## src/rtl/cache_miss_controller.sv

```systemverilog
// rtl/cache_miss_controller.sv - load/store sequencer between CPU port, 2-way cache and main memory
module cache_miss_controller #(
    parameter int DATA_WIDTH = 32,
    parameter int CNT_WIDTH  = 16
) (
    input  logic                  clk,
    input  logic                  rst_n,
    input  logic                  req_valid_i,
    input  logic                  req_write_i,
    input  logic [DATA_WIDTH-1:0] req_addr_i,
    input  logic [DATA_WIDTH-1:0] req_wdata_i,
    output logic                  stall_o,
    output logic [DATA_WIDTH-1:0] rdata_o,
    input  logic                  cache_hit_i,
    input  logic [DATA_WIDTH-1:0] cache_rdata_i,
    output logic [DATA_WIDTH-1:0] cache_addr_o,
    output logic [DATA_WIDTH-1:0] cache_wdata_o,
    output logic                  cache_fill_o,
    output logic                  mem_req_o,
    output logic                  mem_we_o,
    output logic [DATA_WIDTH-1:0] mem_addr_o,
    output logic [DATA_WIDTH-1:0] mem_wdata_o,
    input  logic                  mem_ready_i,
    input  logic                  mem_rvalid_i,
    input  logic [DATA_WIDTH-1:0] mem_rdata_i,
    output logic [CNT_WIDTH-1:0]  hit_count_o,
    output logic [CNT_WIDTH-1:0]  miss_count_o
);

    typedef enum logic [2:0] {
        IDLE    = 3'd0,
        RD_REQ  = 3'd1,
        RD_WAIT = 3'd2,
        FILL    = 3'd3,
        WR_REQ  = 3'd4,
        WR_UPD  = 3'd5,
        RESP    = 3'd6
    } state_t;

    localparam logic [CNT_WIDTH-1:0] CNT_ONE = {{(CNT_WIDTH-1){1'b0}}, 1'b1};

    state_t                  state_q, state_d;
    logic [DATA_WIDTH-1:0]   addr_q;
    logic [DATA_WIDTH-1:0]   wdata_q;
    logic [DATA_WIDTH-1:0]   data_q;
    logic                    hit_q;
    logic [CNT_WIDTH-1:0]    hit_cnt_q;
    logic [CNT_WIDTH-1:0]    miss_cnt_q;

    logic load_hit, load_miss, store_req;
    logic [DATA_WIDTH-1:0] mem_addr_aligned;

    assign load_hit  = (state_q == IDLE) && req_valid_i && !req_write_i && cache_hit_i;
    assign load_miss = (state_q == IDLE) && req_valid_i && !req_write_i && !cache_hit_i;
    assign store_req = (state_q == IDLE) && req_valid_i && req_write_i;

    assign mem_addr_aligned = {addr_q[DATA_WIDTH-1:2], 2'b00};
    assign hit_count_o      = hit_cnt_q;
    assign miss_count_o     = miss_cnt_q;

    always_ff @(posedge clk or negedge rst_n) begin
        if (!rst_n) begin
            state_q <= IDLE;
        end else begin
            state_q <= state_d;
        end
    end

    always_comb begin
        state_d       = state_q;
        stall_o       = 1'b1;
        rdata_o       = '0;
        cache_addr_o  = addr_q;
        cache_wdata_o = '0;
        cache_fill_o  = 1'b0;
        mem_req_o     = 1'b0;
        mem_we_o      = 1'b0;
        mem_addr_o    = '0;
        mem_wdata_o   = '0;
        case (state_q)
            IDLE: begin
                cache_addr_o = req_addr_i;
                stall_o      = req_valid_i && (req_write_i || !cache_hit_i);
                if (load_hit) begin
                    rdata_o = cache_rdata_i;
                end
                if (load_miss) begin
                    state_d = RD_REQ;
                end else if (store_req) begin
                    state_d = WR_REQ;
                end
            end
            RD_REQ: begin
                mem_req_o  = 1'b1;
                mem_addr_o = mem_addr_aligned;
                if (mem_ready_i) begin
                    state_d = RD_WAIT;
                end
            end
            RD_WAIT: begin
                if (mem_rvalid_i) begin
                    state_d = FILL;
                end
            end
            FILL: begin
                cache_fill_o  = 1'b1;
                cache_wdata_o = data_q;
                state_d       = RESP;
            end
            WR_REQ: begin
                mem_req_o   = 1'b1;
                mem_we_o    = 1'b1;
                mem_addr_o  = mem_addr_aligned;
                mem_wdata_o = wdata_q;
                if (mem_ready_i) begin
                    state_d = hit_q ? WR_UPD : RESP;
                end
            end
            WR_UPD: begin
                cache_fill_o  = 1'b1;
                cache_wdata_o = wdata_q;
                state_d       = RESP;
            end
            RESP: begin
                // CPU retires here; data_q is zero when the request was a store
                stall_o = 1'b0;
                rdata_o = data_q;
                state_d = IDLE;
            end
            default: begin
                state_d = IDLE;
            end
        endcase
    end

    always_ff @(posedge clk or negedge rst_n) begin
        if (!rst_n) begin
            addr_q  <= '0;
            wdata_q <= '0;
            data_q  <= '0;
            hit_q   <= 1'b0;
        end else begin
            if (load_miss) begin
                addr_q <= req_addr_i;
            end
            if (store_req) begin
                addr_q  <= req_addr_i;
                wdata_q <= req_wdata_i;
                hit_q   <= cache_hit_i;
                data_q  <= '0;
            end
            if ((state_q == RD_WAIT) && mem_rvalid_i) begin
                data_q <= mem_rdata_i;
            end
        end
    end

    always_ff @(posedge clk or negedge rst_n) begin
        if (!rst_n) begin
            hit_cnt_q  <= '0;
            miss_cnt_q <= '0;
        end else begin
            if (load_hit && (hit_cnt_q != '1)) begin
                hit_cnt_q <= hit_cnt_q + CNT_ONE;
            end
            if (load_miss && (miss_cnt_q != '1)) begin
                miss_cnt_q <= miss_cnt_q + CNT_ONE;
            end
        end
    end

endmodule

```

## config.mk

```make
export PLATFORM = asap7
export DESIGN_NAME = cache_miss_controller
export DESIGN_NICKNAME = d
export VERILOG_FILES = /design/src/rtl/cache_miss_controller.sv
export SDC_FILE = /design/constraint.sdc
export NUM_CORES = 1
export LEC_CHECK = 0
export BUFFER_PORTS_ARGS = -buffer_cell BUFx2_ASAP7_75t_R
export CAP_MARGIN = 0
export CORE_ASPECT_RATIO = 0.7
export CORE_MARGIN = 0.75
export CORE_UTILIZATION = 40
export CORNER = BC
export DETAILED_ROUTE_END_ITERATION = 10
export PLACE_DENSITY_LB_ADDON = 0.12
export SETUP_SLACK_MARGIN = 2.0
export SYNTH_ARGS = -nofsm -noshare
export SYNTH_HDL_FRONTEND = slang
export SYNTH_SLANG_ARGS = --single-unit
export TNS_END_PERCENT = 30
```

## constraint.sdc

```tcl
# times in ps, capacitances in fF
create_clock -name clk -period 285 [get_ports clk]
set_input_delay 57 -clock clk [delete_from_list [all_inputs] [get_ports clk]]
set_output_delay 57 -clock clk [all_outputs]
set_load 0.5 [all_outputs]
```

==> results.ini, run 1 <==
[logic_synthesis]
yosys-top-cells-area=DFFASRHQNx1 46%, NOR2x1 13%, AO21x1 8.1%
yosys.area.top_type=DFFASRHQNx1
seq_area_frac_synth_pct=45.5
syn_inst=778
synth.avg_cell_area_sq_um=0.141
synth.distinct_cells=33
syn_area_sq_um=110
yosysTopAreaCellShare_pct=45.5
synth_warnings=1
ys_ff_latch=132

[floorplan]
placement_rows=51
ios=331
dieArea_sq_um=328
die-width_microns=21.3
coreArea_sq_um=272
fp.dieH_microns=15.4
start_util_pct=40.4

[timing]
slew-limit-headroom_pct=72.0
fmax_mhz=3370
min_period_ps=297
drv_slew=0
worst_slew_pin_slew_ps=89.7
setup_ws_ps=-11.9
rsz0062_at_grt=true
hold_violations=0
skew_ps=3.90
setup_violations=76
fin_crit_sh_pct=104
hold_ws_ps=6.12

[detailed_routing]
vias_per_cell=6.74
detail_route.wirelength_mm=3.03
num_vias=9225
wl_per_cell_microns=2.21
drc=0
drtPass1Iterations=4
ant_nets=0
first_iter_violations=220

[power]
p_leak_uw=0.0807
vdd_drop_max_v=0.00866
p_per_area_nw_per_um2=30400

[grt]
grt.total_usage_pct=10.9
grt_pass1_wl_mm=4.42
grt_overflow=0
grt_max_degree=68
grt_pass1_vias=8309

[worst_setup_path]
cp.arrival_ps=240
worst-path-max-fanout=11
crit_path_max_incr_delay_ps=51
crit_chain=AND3x4, AND4x2, BUFx6f, AO22x1, BUFx2
worstSetupPathType=flip-flop to primary output
crit_path_end_kind=primary output
slowest_stage=DFFASRHQNx1
start_kind=flip-flop
critPathRequiredTime_ps=228

[finish]
layout_common_cells=277 x BUFx2, 143 x NOR2x1, 132 x DFFASRHQNx1, 132 x TIEHIx1, 102 x AO21x1
design_area_sq_um=153
fin_util_pct=56.2
nNetsFinal=1389
diodes=0
drive_above_1_share_pct=41.4
layout_commonest_cell=BUFx2
synthToLayoutAreaGrowth_pct=39.1

[placed_design]
place_ws_ps=33.4
io_buffers=328
dpl.hpwl_mm=2.24
place_area_sq_um=142
gp_congestion=0.567

[run_status]
outcome=finished with violations
violations=setup timing

[clock_tree]
cts_tree=built
cts_sinks=132
clk_latency_ps=63
h-tree-depth=4
numCtsBuffers=17
cts_root_buffer=BUFx4
clk_pin_slew_ps=12
ctsLongestPathBuffers=2

[worst_hold_path]
hold_class=primary input to flip-flop

[flow_run]
cap_violations=0

per-layer routing:
metal	GRT usage (%)	wire length [microns]	up-vias
M6	0	0	0
M1	-	-	3414
M4	6.45	395	208
M5	3.80	165	4
M7	0	0	-
M2	26.3	1230	4951
M3	17.7	1230	648
registers in the layout (all words and copies together), names as in the netlist:
name,cells
miss_count_o,16
addr_q,32
data_q,32
hit_q,1
wdata_q,32
state_q,3
hit_count_o,16
cells by family (layout without fill, tap and decap cells):
kind of cell	count (synthesis)	count (layout)	synth area share [%]
AOI/OAI and AO/OA	247	247	24.3
xor gates and xnor gates	19	19	2.84
buffers and inverters	137	494	7.39
DFF	132	132	45.5
other	2	134	0.0796
and+or+nand+nor	241	241	19.9
synthesized netlist by cell type:
| cell type | count |
|---|---|
| OAI21x1 | 38 |
| OA21x2 | 39 |
| AO22x1 | 32 |
| OR4x2 | 3 |
| AND2x2 | 12 |
| TIELOx1 | 1 |
| NAND2x1 | 10 |
| XNOR2x2 | 13 |
| OR5x1 | 7 |
| OR4x1 | 11 |
| NAND3x2 | 1 |
| OAI22x1 | 32 |
| AND3x1 | 3 |
| TIEHIx1 | 1 |
| OA211x2 | 1 |
| AOI22x1 | 1 |
| INVx1 | 78 |
| OR3x1 | 21 |
| OR3x2 | 2 |
| BUFx2 | 47 |
| AND4x1 | 4 |
| BUFx3 | 6 |
| NOR2x1 | 163 |
| XOR2x2 | 1 |
| XNOR2x1 | 5 |
| BUFx4 | 2 |
| DFFASRHQNx1 | 132 |
| BUFx5 | 1 |
| AO21x1 | 102 |
| NOR3x1 | 1 |
| OR2x2 | 3 |
| BUFx6f | 3 |
| AOI21x1 | 2 |
critical path: cells and delay by family, from the launching register on:
family	cells	cell delay, ps
compound gates	1	18
buf+inv	2	33
flops	1	51
simple gates	2	68
power by group:
group	switching [uW]	internal, uW	total, uW	leakage (uW)
Combinational	1030	1380	2410	0.0609
Sequential	428	1090	1520	0.0153
Clock	310	413	722	0.00445
final timing paths:
path	end	depth (start not counted)	start	slack, ps
max	rdata_o[6]	5	state_q[0]	-12
min	wdata_q[13]	2	req_wdata_i[13]	6
max reg2reg	hit_count_o[12]	7	state_q[0]	33
min reg2reg	hit_count_o[15]	1	hit_count_o[15]	40
max in group asynchronous	state_q[1]	3	rst_n	191
min in group asynchronous	addr_q[18]	2	rst_n	10
per-stage QoR:
step	power, uW	std cells	TNS [ps]
floorplan	2920	910	0
global placement	3620	1313	0
detailed placement	3630	1313	0
CTS	4450	1358	-209
global route	4840	1369	-1605
finish	4660	1369	-533
cell type report:
class,count,area (sq um)
Timing Repair Buffer,384,32.4
Sequential cell,132,50.0
Tap cell,102,2.97
Inverter,78,3.48
Clock inverter,11,0.919
Multi-Input combinational cell,507,53.2
Clock buffer,21,4.02
Tie cell,134,5.86
Fill cell,1570,119
repair_timing:
action	in CTS	in global routing
pin swaps	4	9
hold endpoints to repair	0	4
resized for setup	56	64
hold buffers	0	1
cloned	2	6
setup endpoints to repair	162	162
setup buffers	11	5
No activity file was read; power rests on OpenSTA's default activity.
==> run 2, diff against run 1 <==
CTS_BUF_LIST = BUFx8_ASAP7_75t_R   (was unset)
==> run 2 against run 1 <==
Critical endpoint is now cache_addr_o[4]. Power fell by 7.1%. Critical path depth unchanged. Routed wire length shrank 3.7%. Sequential share of layout area rose by 1.0 points. Clock power fell by 14%. Setup slack got worse by 9.0 ps. Final cell count down 1.2%. The flow still finishes with violations (setup timing). Combinational power shrank 9.1%. Maximum frequency is 2.9% lower.
==> results.ini, run 2 (same netlist as run 1, synthesis figures left out) <==
[run_status]
outcome=finished with violations
violations=setup timing

[clock_tree]
clk_latency_ps=48  ; -15 ps
clk_pin_slew_ps=14  ; +2 ps
h-tree-depth=4  ; unchanged
numCtsBuffers=17  ; unchanged
cts_root_buffer=BUFx8
cts_sinks=132  ; unchanged
cts_tree=built
ctsLongestPathBuffers=2  ; unchanged
cts_hold_buf=0  ; unchanged

[finish]
multi_input_area_sq_um=52.7  ; -0.99%
reg_top3=addr_q: 32 flops, data_q: 32 flops, wdata_q: 32 flops
drive_above_1_share_pct=39.6  ; -1.8 points
layout_commonest_cell=BUFx2
register_area_sq_um=50.0  ; unchanged
diodes=0  ; unchanged
fillCellCount=1576  ; +0.38%
nNetsFinal=1373  ; -1.2%
synthToLayoutAreaGrowth_pct=34.8
layout_common_cells=327 x BUFx2, 147 x NOR2x1, 132 x DFFASRHQNx1, 132 x TIEHIx1, 102 x AO21x1

[power]
totalPowerFinal_uw=4330  ; -7.1%
p_leak_uw=0.0745  ; -7.7%
p_per_area_nw_per_um2=29200  ; -4.1%
vdd_drop_max_v=0.00768  ; -11%

[grt]
grt_overflow=0  ; unchanged
grt.total_usage_pct=10.7  ; -0.18 points
grt_pass1_vias=8263  ; -0.55%
grt_pass1_wl_mm=4.36  ; -1.3%
grt_max_degree=68  ; unchanged

[floorplan]
placement_rows=51  ; unchanged
start_util_pct=40.4  ; unchanged
coreArea_sq_um=272  ; unchanged
dieArea_sq_um=328  ; unchanged
ios=331  ; unchanged
die-width_microns=21.3  ; unchanged
fp.dieH_microns=15.4  ; unchanged

[worst_hold_path]
hold_class=primary input to async pin

[worst_setup_path]
crit_chain=AND3x2, BUFx24, NOR2x2, AO21x1, BUFx2
start_kind=flip-flop
critPathRequiredTime_ps=228  ; about the same
crit_start=state_q[0]
crit_path_max_incr_delay_ps=48  ; -4 ps
crit_path_end_kind=primary output
r2r_cells=7  ; unchanged
worst_r2r_endpoint=hit_count_o[12]
worstSetupPathType=flip-flop to primary output
reg2reg_from=state_q[2]
crit_buf_inv=2  ; unchanged
cp.arrival_ps=249  ; +9 ps
reg2reg_slack_ps=42  ; +9 ps
slowest_stage=DFFASRHQNx1
crit_family=flip-flops
worst-path-max-fanout=67  ; +56

[detailed_routing]
first_iter_violations=212  ; -3.6%
wl_per_cell_microns=2.15  ; -2.6%
ant_nets=0  ; unchanged
drt-m2-wl_mm=1.20  ; -2.8%
vias_per_cell=6.69  ; -0.73%
m4WireLength_microns=383  ; -3.0%
drc=0  ; unchanged
drtPass1Iterations=4  ; unchanged
num_vias=9051  ; -1.9%
wl_m3_mm=1.17  ; -5.3%
detail_route.wirelength_mm=2.91  ; -3.7%

[placed_design]
io_buffers=328  ; unchanged
place_ws_ps=33.4  ; unchanged
gp_congestion=0.567  ; unchanged
dpl.hpwl_mm=2.24  ; unchanged

[timing]
setup_violations=25  ; -67%
drv_slew=0  ; unchanged
fin_crit_sh_pct=107  ; +3.2 points
setup_ws_ps=-20.9  ; -8.99 ps
min_period_ps=306  ; +8.99 ps
skew_ps=3.26  ; -0.635 ps
rsz0062_at_grt=true
fmax_mhz=3270  ; -2.9%
slew-limit-headroom_pct=46.9  ; -25 points
hold_violations=0  ; unchanged
worst_slew_pin_slew_ps=170  ; +80.2 ps

[flow_run]
cap_violations=0  ; unchanged

## run 2: cell types whose count changed in the layout (fill, tap and decap cells not counted), sizes merged
cell / delta
INV: +2
BUF: -18
## run 2: routing by layer
layer / vias to the layer above / global-route usage [%]
M4: 200 / 6.05
M6: 0 / 0
M7: - / 0
M5: 4 / 3.84
M3: 602 / 17.4
M1: 3382 / -
M2: 4863 / 26.1
## run 2: metrics by stage
stage / hold slack [ps] / TNS (ps) / std cells / cell area [sq um] / utilization (%)
after floorplan: 37.8 / 0 / 910 / 116 / -
after global placement: 39.6 / 0 / 1313 / 142 / 52.2
after detailed placement: 39.5 / 0 / 1313 / 142 / 52.2
after CTS: 14.7 / 0 / 1350 / 147 / 54.0
after global routing: 12.4 / -647 / 1353 / 148 / 54.5
final: 14.5 / -211 / 1353 / 148 / 54.5
## run 2: worst max path at each step
stage | end | slack [ps] | cells after the start
after global routing | cache_addr_o[5] | -24 | 5
final | cache_addr_o[4] | -21 | 5
after global placement | cache_fill_o | 35 | 5
after detailed placement | cache_fill_o | 33 | 5
after floorplan | cache_addr_o[10] | 46 | 6
after CTS | mem_we_o | 0.2 | 6
## run 2: what timing repair did
item | 4_1_cts | 5_1_grt
resized for setup | 5 | 18
hold endpoints to repair | 0 | 0
setup buffers | 5 | 3
pin swaps | 1 | 0
setup endpoints to repair | 156 | 129
## run 2: cell type report
type                    count  share of cell area, %
multi-input cells         507                   35.6
inverters                  78                   2.31
clock inverters            13                  0.689
clock buffers              19                   2.24
tie cells                 134                   3.95
repair buffers            368                   19.5
well taps                 102                   2.01
flip-flops and latches    132                   33.8
## run 2: power breakdown
| group | switching [uW] | leakage [uW] | internal [uW] |
|---|---|---|---|
| sequential | 418 | 0.0153 | 1090 |
| clock | 296 | 0.00361 | 324 |
| combinational | 969 | 0.0556 | 1220 |
| total | 1680 | 0.0745 | 2640 |
==> run 3, diff against run 2 <==
RECOVER_POWER = 50   (was unset)
==> run 3 against run 2 <==
The flow still finishes with violations (setup timing). Clock-buffer cell count did not move. Setup slack barely moved. Sequential cell count did not move. Die area did not move. Non-clock buffer count did not move. Maximum frequency barely moved. Critical path type unchanged. Largest cell class unchanged. Largest power group unchanged.
==> results.ini, run 3 (same netlist as run 1, synthesis figures left out) <==
[finish]
layout_common_cells=332 x BUFx2, 147 x NOR2x1, 132 x DFFASRHQNx1, 132 x TIEHIx1, 102 x AO21x1
reg_top3=addr_q: 32 flops, data_q: 32 flops, wdata_q: 32 flops
fillCellCount=1578  ; +0.13%
multi_input_area_sq_um=52.7  ; unchanged
nNetsFinal=1373  ; unchanged
drive_above_1_share_pct=39.6  ; unchanged
layout_commonest_cell=BUFx2
instances_no_fill=1353  ; unchanged
register_area_sq_um=50.0  ; unchanged
design_area_sq_um=148  ; about the same
diodes=0  ; unchanged
synthToLayoutAreaGrowth_pct=34.7  ; about the same

[run_status]
outcome=finished with violations
violations=setup timing

[worst_hold_path]
min_from=req_wdata_i[4]
min_to=wdata_q[4]
hold_depth=2
hold_class=primary input to flip-flop

[floorplan]
ios=331  ; unchanged
placement_rows=51  ; unchanged
die-width_microns=21.3  ; unchanged
fp.dieH_microns=15.4  ; unchanged
dieArea_sq_um=328  ; unchanged
coreArea_sq_um=272  ; unchanged
start_util_pct=40.4  ; unchanged

[grt]
grt_pass1_vias=8263  ; unchanged
grt_max_degree=68  ; unchanged
grt.total_usage_pct=10.7  ; unchanged
grt_pass1_wl_mm=4.36  ; unchanged
grt_overflow=0  ; unchanged

[timing]
worst_slew_pin_slew_ps=170  ; +0.00150 ps
setup_ws_ps=-20.9  ; -0.000400 ps
fin_crit_sh_pct=107  ; about the same
fmax_mhz=3270  ; about the same
skew_ps=3.26  ; +0.0000200 ps
slew-limit-headroom_pct=46.9  ; about the same
hold_violations=0  ; unchanged
drv_slew=0  ; unchanged
min_period_ps=306  ; +0.000400 ps
rsz0062_at_grt=true
tns_ps=-211  ; -0.00700 ps
setup_violations=25  ; unchanged

[placed_design]
place_area_sq_um=142  ; unchanged
dpl.hpwl_mm=2.24  ; unchanged
io_buffers=328  ; unchanged
place_inst=1313  ; unchanged
gp_congestion=0.567  ; unchanged

[power]
vdd_drop_max_v=0.00768  ; about the same
p_sw_uw=1680  ; about the same
p_seq_share_pct=35.0  ; about the same
totalPowerFinal_uw=4330  ; about the same
power.internal_uw=2640  ; about the same
p_leak_uw=0.0743  ; -0.23%
p_clk_share_pct=14.3  ; about the same
sw_frac_of_total_pct=38.9  ; about the same
p_comb_share_pct=50.7  ; about the same
p_per_area_nw_per_um2=29200  ; about the same

[worst_setup_path]
crit_start=state_q[0]
critPathRequiredTime_ps=228  ; about the same
worst_r2r_endpoint=hit_count_o[12]
reg2reg_from=state_q[2]
start_kind=flip-flop
crit_path_end_kind=primary output
reg2reg_slack_ps=42  ; about the same
worst-path-max-fanout=67  ; unchanged
worstSetupPathType=flip-flop to primary output
r2r_cells=7  ; unchanged
cp.arrival_ps=249  ; about the same

[detailed_routing]
vias_per_cell=6.69  ; about the same
detail_route.wirelength_mm=2.91  ; unchanged
wl_per_cell_microns=2.15  ; unchanged
drtPass1Iterations=4  ; unchanged
first_iter_violations=212  ; unchanged
ant_nets=0  ; unchanged
drc=0  ; unchanged
num_vias=9045  ; -0.066%

[clock_tree]
cts_root_buffer=BUFx8
ctsLongestPathBuffers=2  ; unchanged
clk_pin_slew_ps=13  ; about the same
cts_tree=built
clk_latency_ps=48  ; about the same
numCtsBuffers=17  ; unchanged
h-tree-depth=4  ; unchanged
cts_sinks=132  ; unchanged

[flow_run]
cap_violations=0  ; unchanged

-- run 3: cell count changes in the layout (fill, tap and decap cells not counted) --
| cell | delta |
|---|---|
| BUFx2 | +5 |
| BUFx3 | -4 |
| BUFx6f | -1 |
-- run 3: power groups by stage --
stage / Clock [uW] / Sequential [uW] / Combinational (uW)
floorplan: 0 / 1460 / 1460
global placement: 0 / 1520 / 2100
detailed placement: 0 / 1520 / 2110
CTS: 628 / 1500 / 2140
global route: 652 / 1540 / 2310
finish: 620 / 1510 / 2190
-- run 3: worst max path at each step --
stage | end | slack (ps) | cells after the start
final | cache_addr_o[4] | -21 | 5
after global routing | cache_addr_o[5] | -24 | 5
after CTS | mem_we_o | 0.2 | 6
after detailed placement | cache_fill_o | 33 | 5
after global placement | cache_fill_o | 35 | 5
after floorplan | cache_addr_o[10] | 46 | 6
-- run 3: repair_timing --
| item | in CTS | in global routing |
|---|---|---|
| endpoints found under the setup margin | 156 | 129 |
| hold buffers | 0 | 0 |
| pin swaps | 1 | 0 |
| setup buffers | 5 | 3 |
| gates resized for setup | 5 | 18 |
-- run 3: worst max-delay path: stages, from the launching register on --
cell and delay [ps]:
DFFASRHQNx1 48, AND3x2 28, BUFx24 22, NOR2x2 16, AO21x1 19, BUFx2 14
-- run 3: cell type report --
class / instances / share of cell area (%)
Tap cell: 102 / 2.01
Sequential cell: 132 / 33.8
Clock buffer: 19 / 2.24
Clock inverter: 13 / 0.689
Timing Repair Buffer: 368 / 19.4
Inverter: 78 / 2.31
Multi-Input combinational cell: 507 / 35.6
Tie cell: 134 / 3.96
-- run 3: layer usage --
| metal | share of wire [%] | routed length, microns | track usage (%) | up-vias |
|---|---|---|---|---|
| M1 | - | - | - | 3382 |
| M2 | 41 | 1200 | 26.1 | 4859 |
| M3 | 40 | 1170 | 17.4 | 600 |
| M4 | 13 | 383 | 6.05 | 200 |
| M5 | 5.6 | 162 | 3.84 | 4 |
| M6 | 0 | 0 | 0 | 0 |
| M7 | 0 | 0 | 0 | - |
-- run 3: stage by stage --
step | setup slack [ps] | util [%] | hold slack (ps)
6_report | -20.9 | 54.4 | 20.5
5_1_grt | -23.6 | 54.4 | 17.3
4_1_cts | 0.235 | 54.0 | 14.7
3_5_place_dp | 33.4 | 52.2 | 39.5
3_3_place_gp | 34.8 | 52.2 | 39.6
2_1_floorplan | 46.1 | - | 37.8
